<file path="src/rtl/goomba_pkg.sv">
// -----------------------------------------------------------------------------
// goomba_pkg
// Shared constants and the state encoding for the goomba motion sequencer.
// The goomba renderer uses the same state encoding.
//   WIDTH/HEIGHT      : goomba sprite size in px
//   SCREEN_W          : visible screen width in px
//   REAL_GROUND       : y of the real floor surface
//   X_MAX, FLOOR_Y    : derived clamps for goomba_x / goomba_y
//   CNT_W             : width of the frame-tick divider counters
// -----------------------------------------------------------------------------
package goomba_pkg;

  localparam int unsigned WIDTH       = 26;
  localparam int unsigned HEIGHT      = 27;
  localparam int unsigned SCREEN_W    = 640;
  localparam int unsigned REAL_GROUND = 440;

  // Rightmost legal left edge and the top edge when standing on the real floor.
  localparam logic [9:0] X_MAX   = 10'(SCREEN_W - 1 - WIDTH);
  localparam logic [9:0] FLOOR_Y = 10'(REAL_GROUND - HEIGHT);

  // Wide enough for both the walk divider and the squash frame count.
  localparam int unsigned CNT_W = 5;

  typedef enum logic [1:0] {
    ST_WALK    = 2'd0,
    ST_FALL    = 2'd1,
    ST_SQUASH  = 2'd2,
    ST_RESPAWN = 2'd3
  } goomba_state_e;

endpackage

</file>
<file path="src/rtl/goomba_if.sv">
// -----------------------------------------------------------------------------
// goomba_if
// Bundle between the goomba motion sequencer and its environment.
//   frame_tick   : one-cycle pulse per video frame
//   ground       : goomba bottom exactly on a platform top (combinational)
//   stomp        : one-cycle pulse, Mario landed on the goomba
//   goomba_x/y   : left / top edge in px
//   goomba_dir   : 1 = right, 0 = left
//   goomba_state : WALK/FALL/SQUASH/RESPAWN
//   goomba_alive : high in WALK/FALL
// Modports: master = the sequencer, slave = the environment driving it.
// -----------------------------------------------------------------------------
interface goomba_if;
  import goomba_pkg::*;

  logic          frame_tick;
  logic          ground;
  logic          stomp;
  logic [9:0]    goomba_x;
  logic [9:0]    goomba_y;
  logic          goomba_dir;
  goomba_state_e goomba_state;
  logic          goomba_alive;

  modport master (
    input  frame_tick, ground, stomp,
    output goomba_x, goomba_y, goomba_dir, goomba_state, goomba_alive
  );

  modport slave (
    output frame_tick, ground, stomp,
    input  goomba_x, goomba_y, goomba_dir, goomba_state, goomba_alive
  );

endinterface

</file>
<file path="src/rtl/goomba_tick_div.sv">
// -----------------------------------------------------------------------------
// goomba_tick_div
// Frame-tick gated modulo counter. Counts 0..modulus-1 on each tick and
// flags the tick on which it wraps.
//   clk, rst : clock, synchronous active-high reset
//   tick     : advance enable
//   clear    : force the count to zero (wins over tick)
//   modulus  : wrap length, >= 1, may change while counting
//   wrap     : combinational, high on the tick that returns the count to 0
// -----------------------------------------------------------------------------
module goomba_tick_div
  import goomba_pkg::*;
(
  input  logic             clk,
  input  logic             rst,
  input  logic             tick,
  input  logic             clear,
  input  logic [CNT_W-1:0] modulus,
  output logic             wrap
);

  logic [CNT_W-1:0] count_q, count_d;

  // >= rather than == so a modulus that shrinks under the current count
  // still wraps instead of running all the way round.
  assign wrap = tick && (count_q >= modulus - CNT_W'(1));

  always_comb begin
    // NOTE: default assignment first so no path leaves count_d unassigned,
    // which would otherwise infer a latch.
    count_d = count_q;
    if (clear) begin
      count_d = '0;
    end else if (tick) begin
      count_d = wrap ? '0 : count_q + CNT_W'(1);
    end
  end

  // NOTE: non-blocking assignments in clocked blocks so every flop samples
  // the pre-edge values regardless of statement order.
  always_ff @(posedge clk) begin
    if (rst) count_q <= '0;
    else     count_q <= count_d;
  end

endmodule

</file>
<file path="src/rtl/goomba_motion.sv">
// -----------------------------------------------------------------------------
// goomba_motion
// Goomba position/state sequencer: walks, falls off bar edges, bounces at the
// screen edges, exits through the bottom-floor edges into the top pipes, and
// is squashed and respawned when stomped. All outputs are registered.
//   clk  : system clock
//   rst  : synchronous, active-high reset
//   bus  : goomba_if.master (frame_tick/ground/stomp in, position/state out)
// Build option: define GOOMBA_SPEEDUP_EN to make the walk divider a live
// register that drops by one (floor 1) on every squash respawn.
// -----------------------------------------------------------------------------
module goomba_motion
  import goomba_pkg::*;
#(
  parameter logic [9:0]       SPAWN_L_X     = 10'd40,
  parameter logic [9:0]       SPAWN_R_X     = 10'd582,
  parameter logic [9:0]       SPAWN_Y       = 10'd35,
  parameter logic [CNT_W-1:0] WALK_DIV      = CNT_W'(2),
  parameter logic [CNT_W-1:0] SQUASH_FRAMES = CNT_W'(30)
) (
  input  logic     clk,
  input  logic     rst,
  goomba_if.master bus
);

  goomba_state_e    state_q, state_d;
  logic [9:0]       x_q, x_d, y_q, y_d;
  logic             dir_q, dir_d, alive_q, alive_d;
  // Which pipe the next respawn uses: 1 = left pipe (after a right exit).
  logic             spawn_left_q, spawn_left_d;

  logic             stomp_take;
  logic             walk_tick, walk_clr, walk_wrap;
  logic             squash_tick, squash_wrap;
  logic [CNT_W-1:0] walk_div;

  // A stomp is only honoured while the goomba is alive and beats frame_tick.
  assign stomp_take  = bus.stomp && (state_q == ST_WALK || state_q == ST_FALL);
  assign walk_tick   = bus.frame_tick && !stomp_take && state_q == ST_WALK && bus.ground;
  assign walk_clr    = bus.frame_tick && !stomp_take && state_q == ST_FALL &&
                       (bus.ground || y_q >= FLOOR_Y);
  assign squash_tick = bus.frame_tick && state_q == ST_SQUASH;

  goomba_tick_div u_walk_div (
    .clk     (clk),
    .rst     (rst),
    .tick    (walk_tick),
    .clear   (walk_clr),
    .modulus (walk_div),
    .wrap    (walk_wrap)
  );

  goomba_tick_div u_squash_div (
    .clk     (clk),
    .rst     (rst),
    .tick    (squash_tick),
    .clear   (stomp_take),
    .modulus (SQUASH_FRAMES),
    .wrap    (squash_wrap)
  );

`ifdef GOOMBA_SPEEDUP_EN
  logic [CNT_W-1:0] walk_div_q, walk_div_d;

  // squash_wrap is exactly the SQUASH -> RESPAWN transition.
  always_comb begin
    walk_div_d = walk_div_q;
    if (squash_wrap && walk_div_q > CNT_W'(1)) walk_div_d = walk_div_q - CNT_W'(1);
  end

  always_ff @(posedge clk) begin
    if (rst) walk_div_q <= WALK_DIV;
    else     walk_div_q <= walk_div_d;
  end

  assign walk_div = walk_div_q;
`else
  assign walk_div = WALK_DIV;
`endif

  always_comb begin
    state_d      = state_q;
    x_d          = x_q;
    y_d          = y_q;
    dir_d        = dir_q;
    spawn_left_d = spawn_left_q;

    if (stomp_take) begin
      state_d      = ST_SQUASH;
      spawn_left_d = 1'b0;
    end else if (bus.frame_tick) begin
      case (state_q)
        ST_WALK: begin
          if (!bus.ground) begin
            state_d = ST_FALL;
          end else if (walk_wrap) begin
            if (dir_q && x_q < X_MAX)        x_d = x_q + 10'd1;
            else if (!dir_q && x_q != 10'd0) x_d = x_q - 10'd1;
            else if (y_q != FLOOR_Y)         dir_d = !dir_q;
            else begin
              // Bottom-floor edge: leave through the pipe on this side.
              state_d      = ST_RESPAWN;
              spawn_left_d = dir_q;
            end
          end
        end
        ST_FALL: begin
          // 1 px steps keep the equality-based ground detect from being skipped.
          if (bus.ground || y_q >= FLOOR_Y) state_d = ST_WALK;
          else                              y_d = y_q + 10'd1;
        end
        ST_SQUASH: begin
          if (squash_wrap) state_d = ST_RESPAWN;
        end
        ST_RESPAWN: begin
          y_d     = SPAWN_Y;
          x_d     = spawn_left_q ? SPAWN_L_X : SPAWN_R_X;
          dir_d   = spawn_left_q;
          state_d = ST_FALL;
        end
        default: ;
      endcase
    end

    alive_d = (state_d == ST_WALK) || (state_d == ST_FALL);
  end

  always_ff @(posedge clk) begin
    if (rst) begin
      state_q      <= ST_WALK;
      x_q          <= SPAWN_L_X;
      y_q          <= SPAWN_Y;
      dir_q        <= 1'b1;
      alive_q      <= 1'b1;
      spawn_left_q <= 1'b1;
    end else begin
      state_q      <= state_d;
      x_q          <= x_d;
      y_q          <= y_d;
      dir_q        <= dir_d;
      alive_q      <= alive_d;
      spawn_left_q <= spawn_left_d;
    end
  end

  assign bus.goomba_x     = x_q;
  assign bus.goomba_y     = y_q;
  assign bus.goomba_dir   = dir_q;
  assign bus.goomba_state = state_q;
  assign bus.goomba_alive = alive_q;

endmodule

</file>
<file path="src/flat_wrapper.sv">
// flat-port wrapper written by rule: the top's interface ports become plain ports
module goomba_motion_flat import goomba_pkg::*;
#(
  parameter logic [9:0]       SPAWN_L_X     = 10'd40,
  parameter logic [9:0]       SPAWN_R_X     = 10'd582,
  parameter logic [9:0]       SPAWN_Y       = 10'd35,
  parameter logic [CNT_W-1:0] WALK_DIV      = CNT_W'(2),
  parameter logic [CNT_W-1:0] SQUASH_FRAMES = CNT_W'(30)
)
  (clk, rst, bus_frame_tick, bus_ground, bus_stomp, bus_goomba_x, bus_goomba_y, bus_goomba_dir, bus_goomba_state, bus_goomba_alive);
  goomba_if bus_i ();
  input  logic clk;
  input  logic rst;
  input wire logic [$bits(bus_i.frame_tick)-1:0] bus_frame_tick;
  input wire logic [$bits(bus_i.ground)-1:0] bus_ground;
  input wire logic [$bits(bus_i.stomp)-1:0] bus_stomp;
  output wire logic [$bits(bus_i.goomba_x)-1:0] bus_goomba_x;
  output wire logic [$bits(bus_i.goomba_y)-1:0] bus_goomba_y;
  output wire logic [$bits(bus_i.goomba_dir)-1:0] bus_goomba_dir;
  output wire logic [$bits(bus_i.goomba_state)-1:0] bus_goomba_state;
  output wire logic [$bits(bus_i.goomba_alive)-1:0] bus_goomba_alive;
  assign bus_i.frame_tick = bus_frame_tick;
  assign bus_i.ground = bus_ground;
  assign bus_i.stomp = bus_stomp;
  assign bus_goomba_x = bus_i.goomba_x;
  assign bus_goomba_y = bus_i.goomba_y;
  assign bus_goomba_dir = bus_i.goomba_dir;
  assign bus_goomba_state = bus_i.goomba_state;
  assign bus_goomba_alive = bus_i.goomba_alive;
  goomba_motion #(.SPAWN_L_X(SPAWN_L_X), .SPAWN_R_X(SPAWN_R_X), .SPAWN_Y(SPAWN_Y), .WALK_DIV(WALK_DIV), .SQUASH_FRAMES(SQUASH_FRAMES)) u_core (.clk(clk), .rst(rst), .bus(bus_i));
endmodule
</file>
<file path="config.mk">
export PLATFORM = ihp-sg13g2
export DESIGN_NAME = goomba_motion_flat
export DESIGN_NICKNAME = d
export VERILOG_FILES = /design/src/rtl/goomba_pkg.sv /design/src/rtl/goomba_if.sv /design/src/rtl/goomba_tick_div.sv /design/src/rtl/goomba_motion.sv /design/src/flat_wrapper.sv
export SDC_FILE = /design/constraint.sdc
export NUM_CORES = 1
export LEC_CHECK = 0
export BUFFER_PORTS_ARGS = -buffer_cell sg13g2_buf_2
export CAP_MARGIN = 15
export CORE_MARGIN = 18
export CORE_UTILIZATION = 39
export DETAILED_ROUTE_END_ITERATION = 16
export PLACE_DENSITY = 0.61
export SETUP_SLACK_MARGIN = 0.05
export SYNTH_ARGS = -nofsm -noshare
export SYNTH_HDL_FRONTEND = slang
export SYNTH_HIERARCHICAL = 1
export SYNTH_SLANG_ARGS = --single-unit
</file>
<file path="constraint.sdc">
create_clock -name clk -period 2.4 [get_ports clk]
set_clock_uncertainty 0.05 [all_clocks]
set_input_delay 0.24 -clock clk [delete_from_list [all_inputs] [get_ports clk]]
set_output_delay 0.24 -clock clk [all_outputs]
set_load 0.02 [all_outputs]
</file>
# Yosys cells after proc, flatten, opt, wreduce, memory -nomap -nowiden
# Cells that the tools add are included.
dict set report op_classes {
  n_addsub 5
  magnitude_cmp 4
  eq_ne 15
  n_mux 34
  n_bitwise 1
  reduce_logical 31
}
# cell n
set ops {}
lappend ops {{$mux W10} 6}
lappend ops {{$pmux W10 S2} 2}
lappend ops {{$add A10 B1 Y10 const B} 2}
lappend ops {{$mux W2} 9}
lappend ops {{$mux W1} 13}
lappend ops {{$ne A2 B2 Y1 const B} 6}
lappend ops {{$reduce_bool A2 Y1} 6}
lappend ops {{$logic_and A1 B1 Y1} 11}
lappend ops {{$add A5 B1 Y5 const B} 2}
lappend ops {{$ge A10 B9 Y1 const B} 1}
lappend ops {{$lt A10 B10 Y1 const B} 1}
lappend ops {{$mux W5} 2}
lappend ops {{$ne A10 B9 Y1 const B} 1}
lappend ops {{$reduce_bool A10 Y1} 1}
lappend ops {{$sub A10 B1 Y10 const B} 1}
lappend ops {{$pmux W2 S4} 1}
lappend ops {{$reduce_and A8 Y1} 1}
lappend ops {{$reduce_and A7 Y1} 1}
lappend ops {{$ne A2 B1 Y1 const B} 3}
lappend ops {{$reduce_and A6 Y1} 1}
lappend ops {{$ge A5 B1 Y1 const B} 1}
lappend ops {{$ge A5 B5 Y1 const B} 1}
lappend ops {{$eq A2 B1 Y1 const B} 2}
lappend ops {{$eq A2 B2 Y1 const B} 2}
lappend ops {{8 further kinds} 13}
dict set report word_totals {
  register_bits 35
  input_bits 5
  elab_cells 98
}

# Depth between registers and ports, before layout
# Gate-level depths: netlist of the first run.
dict set report logic_depth {
  word_depth 15
  depth_mapped 12
}

# Hierarchy
# Netlist of the first run, hierarchy kept.
# mod n_inst cells_each area_per_inst_um2 seq_area_each_um2
set by_module_without_submodules {}
lappend by_module_without_submodules {goomba_motion 1 253 3467.1 1224.7}
lappend by_module_without_submodules {goomba_tick_div 2 49 700.3 244.9}

# Least setup slack after synthesis of the first run
# No wires, ideal clock.
dict set report synth_timing {
  path_kind {register -> register}
  start {register u_core.state_q[0], in the netlist u_core/bus.goomba_state[0]}
  end {register u_core.x_q[5], in the netlist u_core/bus.goomba_x[5]}
  arrival_time_ps 1738
  t_required_ps 2231
  setup_slack_ps 493
  stages_incl_launch_ff 13
  cell_sequence {dfrbpq_1 > buf_1 > nor2_1 > nand3_1 > nor2_1 > nand2_1 > a21oi_2 > nand4_1 > a221oi_1 > buf_2 > nand3_1 > mux2_1 > a21o_1}
}
dict set report synth_via {
  elab_chain_len 10
  word_cells_on_any_way 17
  classes_between {eq/ne: 5; mux: 1; bitwise: 1; reduce/logical: 10}
}
# item line
set synth_lines {}
lappend synth_lines {{start: declaration} goomba_motion.sv:26} ;# goomba_state_e state_q, state_d;
lappend synth_lines {{start signal: assignment} goomba_motion.sv:137} ;# state_q <= state_d;
lappend synth_lines {{$eq A2 B1 Y1 or $logic_not A2 Y1 (tied branches)} {goomba_motion.sv:38, goomba_motion.sv:39}}
lappend synth_lines {{$logic_or A1 B1 Y1} goomba_motion.sv:38} ;# assign stomp_take = bus.stomp && (state_q == ST_WALK || state_q == ST_FALL);
lappend synth_lines {{$logic_and A1 B1 Y1} goomba_motion.sv:38}
lappend synth_lines {{$logic_not A1 Y1} goomba_motion.sv:39} ;# assign walk_tick = bus.frame_tick && !stomp_take && state_q == ST_WALK && bus.ground;
lappend synth_lines {{$logic_and A1 B1 Y1} goomba_motion.sv:39}
lappend synth_lines {{$logic_and A1 B1 Y1 (*) (2 in series)} goomba_motion.sv:39}
lappend synth_lines {{named net u_core.walk_tick} goomba_motion.sv:33} ;# logic walk_tick, walk_clr, walk_wrap;
lappend synth_lines {{$logic_and A1 B1 Y1 (*)} goomba_tick_div.sv:26} ;# assign wrap = tick && (count_q >= modulus - CNT_W'(1));
lappend synth_lines {{named net u_core.walk_wrap} goomba_motion.sv:33}
lappend synth_lines {{$ne A2 B2 Y1 (no source line) (*)} -}
lappend synth_lines {{$reduce_and A6 Y1 (no source line) (*)} -}
lappend synth_lines {{end signal: assignment} goomba_motion.sv:131} ;# x_q <= SPAWN_L_X;
lappend synth_lines {{end signal: assignment} goomba_motion.sv:138} ;# x_q <= x_d;
lappend synth_lines {{end: declaration} goomba_motion.sv:27} ;# logic [9:0] x_q, x_d, y_q, y_d;
# The timed path passes the listed nets; every way through them passes the cells marked *.
# A chain may end at the register's enable or synchronous reset.

# Worst setup path after layout of the first run
# Ends and elaborated chain as after synthesis.

==> flow_summary.yaml, run 1 <==
run_status:
  outcome: "finished, final reports clean"
flow_run:
  maxCapViolCount: 0
setup_path:
  start_kind: "flop"
  critPathKind: "reg -> reg"
  crit_path_end_kind: "flop"
  critPathLaunch: "u_core/bus.goomba_state[0]"
  cp_slowest_cell: "a221oi_1"
  critPathRequiredTime_ps: 2470
  max_stage_delay_ps: 280
  worst-path-buf-inv: 1
  crit_fanout: 8
  cp.arrival_ps: 2200
  worstPathCellList: "nor2_1 > nand3_1 > nor2_1 > nand2_1 > a21oi_2 > nand4_1 > a221oi_1 > buf_1 > nand3_1 > mux2_1 > a21o_1"
  cpLargestDelayFamily: "simple AND/OR/NAND/NOR gates"
  worst_r2r_startpoint: "u_core/bus.goomba_state[0]"
worst_hold_path:
  hold_class: "in -> reg"
  hp-start: "bus_stomp"
global_route:
  grt_use_total: 0.0648
  antenna_found_initial: 0
  grt-ovfl-total: 0
  grt_pass1_vias: 2732
  grt_max_degree: 9
  grt_first_pass_wirelength_um: 16300
clocking:
  clk_latency_ps: 230
  clockBufferDepth: 2
  clockRootBuffer: "buf_4"
  cts.sinks: 35
  cts_buffers: 9
  cts_tree: "built"
  ctsHoldBuffers: 0
  htreeDepth: 3
  clk_pin_slew_ps: 50
power_and_ir_drop:
  vdd_drop_max_v: 0.00325
  power.leakage_nw: 417
  powerDensity_nw_per_um2: 211
detailed_routing:
  num_vias: 2740
  routed_wl_um: 9850
  routed_wire_length_per_instance_um: 21.1
  drc: 0
  vias_per_cell: 5.88
  firstDrtPassIters: 4
  drtIter0Drc: 215
  antenna_left: 0
final_layout:
  final_common_cell: "tiehi"
  seq_area_um2: 1710
  final_cell_mix: "53 x tiehi, 35 x dfrbpq_1, 33 x nor2_1, 30 x inv_1, 29 x o21ai_1"
  multi_input_area_um2: 2830
  drive_gt1_frac: 0.112
  diodes: 0
  fill_cells: 778
  synthToLayoutAreaGrowth_pct: 18.3
  nets: 468
yosys:
  synth.largest_area_cell: "dfrbpq_1"
  synth_seq_cells: 35
  synth_compound_area_frac: 0.193
  syn_avg_cell_area_um2: 13.9
  synthMuxAreaShare: 0.0298
  seq_area_frac_synth: 0.352
  yosys.area_share.simple: 0.316
  synth_top_area_share: 0.352
  synthTopCellsByArea: "dfrbpq_1 35%, o21ai_1 5.4%, a21oi_1 5.0%"
  ys_types: 36
  synthXorXnorAreaFrac: 0.0417
  synth_cells: 351
  synth_comb_area_leader: "simple AND/OR/NAND/NOR gates"
  ys_warn_count: 6
  netlist_area_um2: 4870
placement:
  hpwl_um: 7590
  portBuffers: 28
  gp_congestion: 0.483
sta:
  setup-violations-final: 0
  rsz0062_at_grt: "no"
  worstMarginPinSlew_ps: 371
  fmax_mhz: 471
  holdWs_ps: 153
  max_slew_margin: 0.852
  setup-tns-final_ps: 0
  fin_crit_ps: 2120
  hold_violations: 0
  drv_fanout: 0
  slew_viol_final: 0
  fin_crit_sh: 0.885
floorplanning:
  start_util: 0.399
  die_w_um: 148
  die_h_um: 148
  ios: 29
  num_rows: 29
  coreArea_um2: 12200
  dieArea_um2: 21800
  n_tap_cell: 0
==> cells in the mapped netlist (all sizes together) <==
cell / count
nand3b: 5
nand2: 23
xor2: 5
tielo: 1
nor3: 25
nor4: 5
nand3: 14
tiehi: 3
inv: 25
buf: 15
nor2b: 2
nor2: 33
mux2: 8
a22oi: 9
xnor2: 9
or4: 4
and2: 9
dfrbpq: 35
or3: 5
and3: 6
o21ai: 29
or2: 10
a21oi: 32
nand4: 11
a221oi: 10
nand2b: 8
a21o: 9
and4: 1
==> registers in the layout (all words and copies together) (netlist names) <==
register                     count
u_core/bus.goomba_x             10
u_core/bus.goomba_y             10
u_core/u_squash_div/count_q      5
u_core/u_walk_div/count_q        5
u_core/bus.goomba_state          2
u_core/bus.goomba_alive          1
u_core/bus.goomba_dir            1
u_core/spawn_left_q              1
==> final timing paths <==
| path | end | slack, ps | cells after the start |
|---|---|---|---|
| min reg2reg | u_core/bus.goomba_y[9] | 270 | 1 |
| max | u_core/bus.goomba_x[5] | 280 | 11 |
| max reg2reg | u_core/bus.goomba_x[5] | 280 | 11 |
| min | u_core/bus.goomba_state[0] | 150 | 2 |
==> power by group <==
part / total, mW / internal [mW] / switching [mW]
Combinational: 0.115 / 0.0404 / 0.0747
Clock: 0.302 / 0.144 / 0.158
Sequential: 0.800 / 0.789 / 0.0114
Total: 1.22 / 0.973 / 0.244
==> metal layers <==
layer,share of wire,wire length [µm],GRT usage
Metal2,0.52,5160,0.164
Metal3,0.44,4310,0.103
Metal5,0.0023,23,0
Metal4,0.037,363,0
==> cells by family (layout without fill, tap and decap cells) <==
group           after synthesis  after routing
simple gates                161            161
compound gates               89             89
buf+inv                      40             90
flops                        35             35
xor+xnor                     14             14
mux                           8              8
other cells                   4             69
==> what timing repair did <==
item                       in CTS  in global routing
setup buffers                   0                  2
gates resized for setup         0                  0
setup endpoints to repair       0                  4
==> layout make-up <==
| class | instances | share of cell area |
|---|---|---|
| multi-input cells | 272 | 0.491 |
| tie cells | 69 | 0.0870 |
| clock buffers | 9 | 0.0227 |
| clock inverters | 5 | 0.00473 |
| inverters | 25 | 0.0236 |
| flip-flops and latches | 35 | 0.298 |
| repair buffers | 51 | 0.0731 |
==> stage by stage <==
stage | instance area [µm²] | utilization | power (mW) | worst slack [ps] | std cells
2_1_floorplan | 5340 | - | 0.890 | 493 | 416
3_3_place_gp | 5580 | 0.457 | 0.921 | 337 | 450
3_5_place_dp | 5580 | 0.457 | 0.922 | 228 | 450
4_1_cts | 5740 | 0.470 | 1.22 | 213 | 464
5_1_grt | 5760 | 0.472 | 1.27 | 84.0 | 466
6_report | 5760 | 0.472 | 1.22 | 276 | 466
Power figures use the tool's default switching activity.
==> inputs of run 2 (changes only) <==
- CORE_ASPECT_RATIO: unset -> 1.25
==> run 2 against run 1 <==
Net effect: setup slack better by 31 ps; clock-buffer cell count unchanged; critical path depth up 1; design area about the same; sequential power about the same; non-clock buffer count down 1; sequential share of layout area about the same; critical path type unchanged; largest power group unchanged; highest routed layer is now Metal4.
==> flow_summary.yaml, run 2 (synthesis results as in run 1) <==
global_route:
  grt_first_pass_wirelength_um: 16200
  antenna_found_initial: 0
  grt_pass1_vias: 2680
  grt-ovfl-total: 0
  grt_max_degree: 9
  grt_use_total: 0.0658
detailed_routing:
  antenna_left: 0
  vias_per_cell: 5.71
  num_vias: 2653
  drc: 0
  firstDrtPassIters: 4
  drtIter0Drc: 184
  routed_wl_um: 9820
  routed_wire_length_per_instance_um: 21.1
setup_path:
  cp.arrival_ps: 2160
  crit_end: "u_core/bus.goomba_x[5]"
  critPathKind: "reg -> reg"
  worst-path-buf-inv: 2
  max_stage_delay_ps: 220
  cpLargestDelayFamily: "simple AND/OR/NAND/NOR gates"
  worst_r2r_startpoint: "u_core/bus.goomba_state[0]"
  path_depth: 12
  start_kind: "flop"
  r2r-end: "u_core/bus.goomba_x[5]"
  crit_path_end_kind: "flop"
  r2r_cells: 12
  crit_fanout: 6
  critPathRequiredTime_ps: 2470
  critPathLaunch: "u_core/bus.goomba_state[0]"
  worstPathCellList: "nor2_1 > nand3_1 > nor2_2 > nand2_1 > a21oi_2 > nand4_1 > a221oi_1 > buf_1 > buf_1 > nand3_1 > mux2_1 > a21o_1"
  reg2reg_setup_slack_ps: 310
  cp_slowest_cell: "dfrbpq_1"
final_layout:
  final_cell_mix: "53 x tiehi, 35 x dfrbpq_1, 32 x nor2_1, 30 x inv_1, 29 x o21ai_1"
  stdcell_area_um2: 5750
  synthToLayoutAreaGrowth_pct: 18.2
  nets: 467
  diodes: 0
  drive_gt1_frac: 0.114
  fill_cells: 776
  final_core_util: 0.479
  fin_cells: 465
  final_common_cell: "tiehi"
power_and_ir_drop:
  powerDensity_nw_per_um2: 211
  p_comb_frac: 0.094
  p_int_mw: 0.973
  switching_share: 0.197
  vdd_drop_max_v: 0.00232
  power_switching_mw: 0.240
  seqPwrFrac: 0.660
  clkPwrFrac: 0.246
  total_power_mw: 1.21
  power.leakage_nw: 399
placement:
  hpwl_um: 7730
  dp_cells: 450
  portBuffers: 28
  dpl-instance-area_um2: 5580
  pre_cts_slack_ps: 238
  gp_congestion: 0.485
floorplanning:
  die_h_um: 161
  die_w_um: 136
  coreArea_um2: 12000
  dieArea_um2: 21900
  ios: 29
  start_util: 0.405
  num_rows: 32
  n_tap_cell: 0
sta:
  hold_violations: 0
  fin_crit_sh: 0.872
  fin_crit_ps: 2090
  setup_ws_ps: 307
  holdWs_ps: 111
  max_slew_margin: 0.807
  fmax_mhz: 478
  worstMarginPinSlew_ps: 483
  drv_fanout: 0
  rsz0062_at_grt: "no"
  setup-violations-final: 0
  setup-tns-final_ps: 0
  slew_viol_final: 0
clocking:
  cts_buffers: 9
  cts.sinks: 35
  cts_tree: "built"
  ctsHoldBuffers: 0
  clk_latency_ps: 230
  clockRootBuffer: "buf_4"
  htreeDepth: 3
  clockBufferDepth: 2
  clk_pin_slew_ps: 50
worst_hold_path:
  hp-start: "rst"
  hold_class: "in -> reg"
run_status:
  outcome: "finished, final reports clean"
flow_run:
  maxCapViolCount: 0
==> run 2: changes by cell type in the layout (fill, tap and decap cells not counted), sizes merged <==
cell  change
buf       -1
==> run 2: worst reg2reg max path, stage by stage (launching register included) <==
cell and delay [ps]:
dfrbpq_1 220, nor2_1 180, nand3_1 170, nor2_2 130, nand2_1 90, a21oi_2 130
nand4_1 190, a221oi_1 180, buf_1 150, buf_1 180, nand3_1 110, mux2_1 130
a21o_1 100
==> run 2: how the worst min path moves through the flow <==
stage,end,slack (ps),cells past startpoint
2_1_floorplan,u_core/u_squash_div/count_q[4],260,2
3_3_place_gp,u_core/bus.goomba_y[9],260,1
3_5_place_dp,u_core/bus.goomba_y[9],260,1
4_1_cts,u_core/bus.goomba_x[6],100,2
5_1_grt,u_core/bus.goomba_x[6],90,2
6_report,u_core/bus.goomba_x[6],110,2
==> run 2: what timing repair did <==
item | CTS | global route
endpoints found under the setup margin | 0 | 4
setup buffers | 0 | 1
gates resized for setup | 0 | 1
==> run 2: per-layer routing <==
metal	routed length (µm)	vias up	track usage	share of wire
Metal1	-	1432	-	-
Metal2	5660	1165	0.178	0.58
Metal3	3800	56	0.0913	0.39
Metal4	357	0	0.00230	0.036
Metal5	0	-	0	0
==> run 2: power groups by stage <==
stage,combinational [mW],sequential [mW],clock (mW)
3_5_place_dp,0.112,0.810,0
4_1_cts,0.112,0.800,0.308
5_1_grt,0.130,0.802,0.336
2_1_floorplan,0.0762,0.813,0
6_report,0.114,0.800,0.298
3_3_place_gp,0.111,0.810,0
==> run 2: final cells by class <==
class                      instances  area (µm²)  share of cell area
clock buffer                       9         131              0.0227
clock inverter                     5        27.2             0.00473
inverter                          25         136              0.0237
multi-input combinational        272        2830               0.492
sequential                        35        1710               0.298
tie                               69         501              0.0870
timing repair buffer              50         414              0.0719
==> inputs of run 3 (changes only) <==
- ABC_AREA: unset -> 1
- clock period: 2.4 -> 2.55 ns (I/O delays scaled with it)
==> run 3 against run 2 <==
Net effect: area after synthesis decreased by 6.1%; total power is 11% lower; largest cell class unchanged; sequential power is 7.6% lower; critical path depth grew 3; highest routed layer unchanged; global-route usage decreased by 0.71 points; critical path type unchanged.
==> flow_summary.yaml, run 3 <==
power_and_ir_drop:
  vdd_drop_max_v: 0.00341
  power.leakage_nw: 380
  powerDensity_nw_per_um2: 199
  total_power_mw: 1.08
setup_path:
  reg2reg_setup_slack_ps: 440
  crit_path_end_kind: "flop"
  critPathKind: "reg -> reg"
  start_kind: "flop"
  path_common_cell: "inv_1"
  critPathRequiredTime_ps: 2600
  max_stage_delay_ps: 230
  worstPathCellList: "nor2_1 > inv_1 > nor3_1 > inv_1 > nor2_1 > nand2_2 > inv_1 > a21oi_1 > nor4_1 > o21ai_1 > nor2_1 > inv_1 > a21oi_1 > o21ai_1 > a21oi_1"
  r2r_cells: 15
  cp.arrival_ps: 2160
  cp_slowest_cell: "dfrbpq_1"
  crit_fanout: 7
sta:
  drv_fanout: 0
  fmax_mhz: 474
  rsz0062_at_grt: "no"
  holdWs_ps: 144
  slew_viol_final: 0
  setup_ws_ps: 441
  worstMarginPinSlew_ps: 313
  fin_crit_ps: 2110
  max_slew_margin: 0.875
  hold_violations: 0
  setup-violations-final: 0
  setup-tns-final_ps: 0
  fin_crit_sh: 0.827
yosys:
  synth_seq_cells: 35
  synthXorXnorAreaFrac: 0.0572
  synth_compound_area_frac: 0.136
  synth_top_area_share: 0.375
  synth_common_cells: "86 x nand2_1, 50 x inv_1, 37 x a21oi_1, 35 x dfrbpq_1, 34 x nor2_1"
  seq_area_frac_synth: 0.375
  synthTopCellsByArea: "dfrbpq_1 38%, nand2_1 14%, a21oi_1 7.3%"
  ys_warn_count: 6
  synthMuxAreaShare: 0
  synth_cells: 374
  syn_avg_cell_area_um2: 12.2
  netlist_area_um2: 4570
  yosys.area_share.simple: 0.346
  synth.largest_area_cell: "dfrbpq_1"
  synth_comb_area_leader: "simple AND/OR/NAND/NOR gates"
  yosysMostFrequentCell: "nand2_1"
  yosys_most_used_dff: "dfrbpq_1"
  ys_types: 29
placement:
  pre_cts_slack_ps: 477
  hpwl_um: 6740
  gp_congestion: 0.474
  dpl-instance-area_um2: 5240
  portBuffers: 28
  dp_cells: 462
flow_run:
  maxCapViolCount: 0
floorplanning:
  die_h_um: 157
  die_w_um: 133
  ios: 29
  dieArea_um2: 20900
  start_util: 0.404
  coreArea_um2: 11300
  n_tap_cell: 0
  num_rows: 31
global_route:
  grt_pass1_vias: 2385
  antenna_found_initial: 0
  grt_max_degree: 9
  grt_first_pass_wirelength_um: 13700
  grt_use_total: 0.0587
  grt-ovfl-total: 0
clocking:
  cts_setup_buffers: 0
  clockRootBuffer: "buf_4"
  cts_resized: 0
  cts_tree: "built"
  cts.sinks: 35
  clk_pin_slew_ps: 40
  clk_latency_ps: 230
  cts_buffers: 9
  htreeDepth: 3
  clockBufferDepth: 2
  ctsHoldBuffers: 0
detailed_routing:
  drtIter0Drc: 115
  firstDrtPassIters: 5
  drc: 0
  routed_wire_length_per_instance_um: 17.3
  antenna_left: 0
  routed_wl_um: 8240
  vias_per_cell: 5.09
  num_vias: 2424
final_layout:
  final_common_cell: "nand2_1"
  fin_cells: 476
  drive_gt1_frac: 0.124
  diodes: 0
  nets: 478
  final_cell_mix: "86 x nand2_1, 55 x inv_1, 50 x tiehi, 37 x a21oi_1, 35 x dfrbpq_1"
  stdcell_area_um2: 5400
  synthToLayoutAreaGrowth_pct: 18.2
  fill_cells: 733
  final_core_util: 0.478
worst_hold_path:
  hold_class: "in -> reg"
  hold_depth: 2
run_status:
  outcome: "finished, final reports clean"
[run 3: cell count changes after synthesis, sizes merged, moves of 8 or more]
cell | before | now
nand2 | 23 | 98
inv | 25 | 54
nor3 | 25 | 8
a221oi | 10 | 0
buf | 15 | 5
or2 | 10 | 1
a21o | 9 | 1
a21oi | 32 | 40
mux2 | 8 | 0
[run 3: kinds of logic after synthesis]
kind of cell           count (synthesis)
AO/OA/AOI/OAI                         66
XOR/XNOR                              18
buffers and inverters                 59
flip-flops                            35
other                                  4
AND/OR/NAND/NOR                      192
[run 3: final timing paths]
path,from,endpoint
setup / recovery,u_core/bus.goomba_state[1],u_core/bus.goomba_x[7]
hold / removal,rst,u_core/bus.goomba_state[0]
setup reg to reg,u_core/bus.goomba_state[1],u_core/bus.goomba_x[7]
hold reg to reg,u_core/bus.goomba_y[8],u_core/bus.goomba_y[8]
[run 3: critical path: cells and delay by family, from the launching register on]
kind                   cells  cell delay (ps)
DFF                        1              230
AOI/OAI and AO/OA          5              500
buffers and inverters      4              340
and+or+nand+nor            6              860
[run 3: power by group]
group | switching [mW] | total [mW] | internal (mW)
sequential | 0.00413 | 0.739 | 0.735
clock | 0.131 | 0.266 | 0.135
combinational | 0.0500 | 0.0718 | 0.0217
total | 0.185 | 1.08 | 0.891
[run 3: area by class of cell]
| cell class | instances | area [µm²] | share of cell area |
|---|---|---|---|
| clock buffer | 9 | 131 | 0.0242 |
| inverter | 54 | 308 | 0.0571 |
| sequential | 35 | 1710 | 0.318 |
| clock inverter | 5 | 27.2 | 0.00504 |
| multi-input combinational | 276 | 2460 | 0.456 |
| timing repair buffer | 34 | 298 | 0.0551 |
| tie | 63 | 457 | 0.0847 |
[run 3: layer usage]
metal / track usage / part of all wire / wire (µm)
Metal2: 0.164 / 0.59 / 4870
Metal3: 0.0823 / 0.39 / 3240
Metal4: 0 / 0.016 / 133
Metal5: 0 / 0 / 0
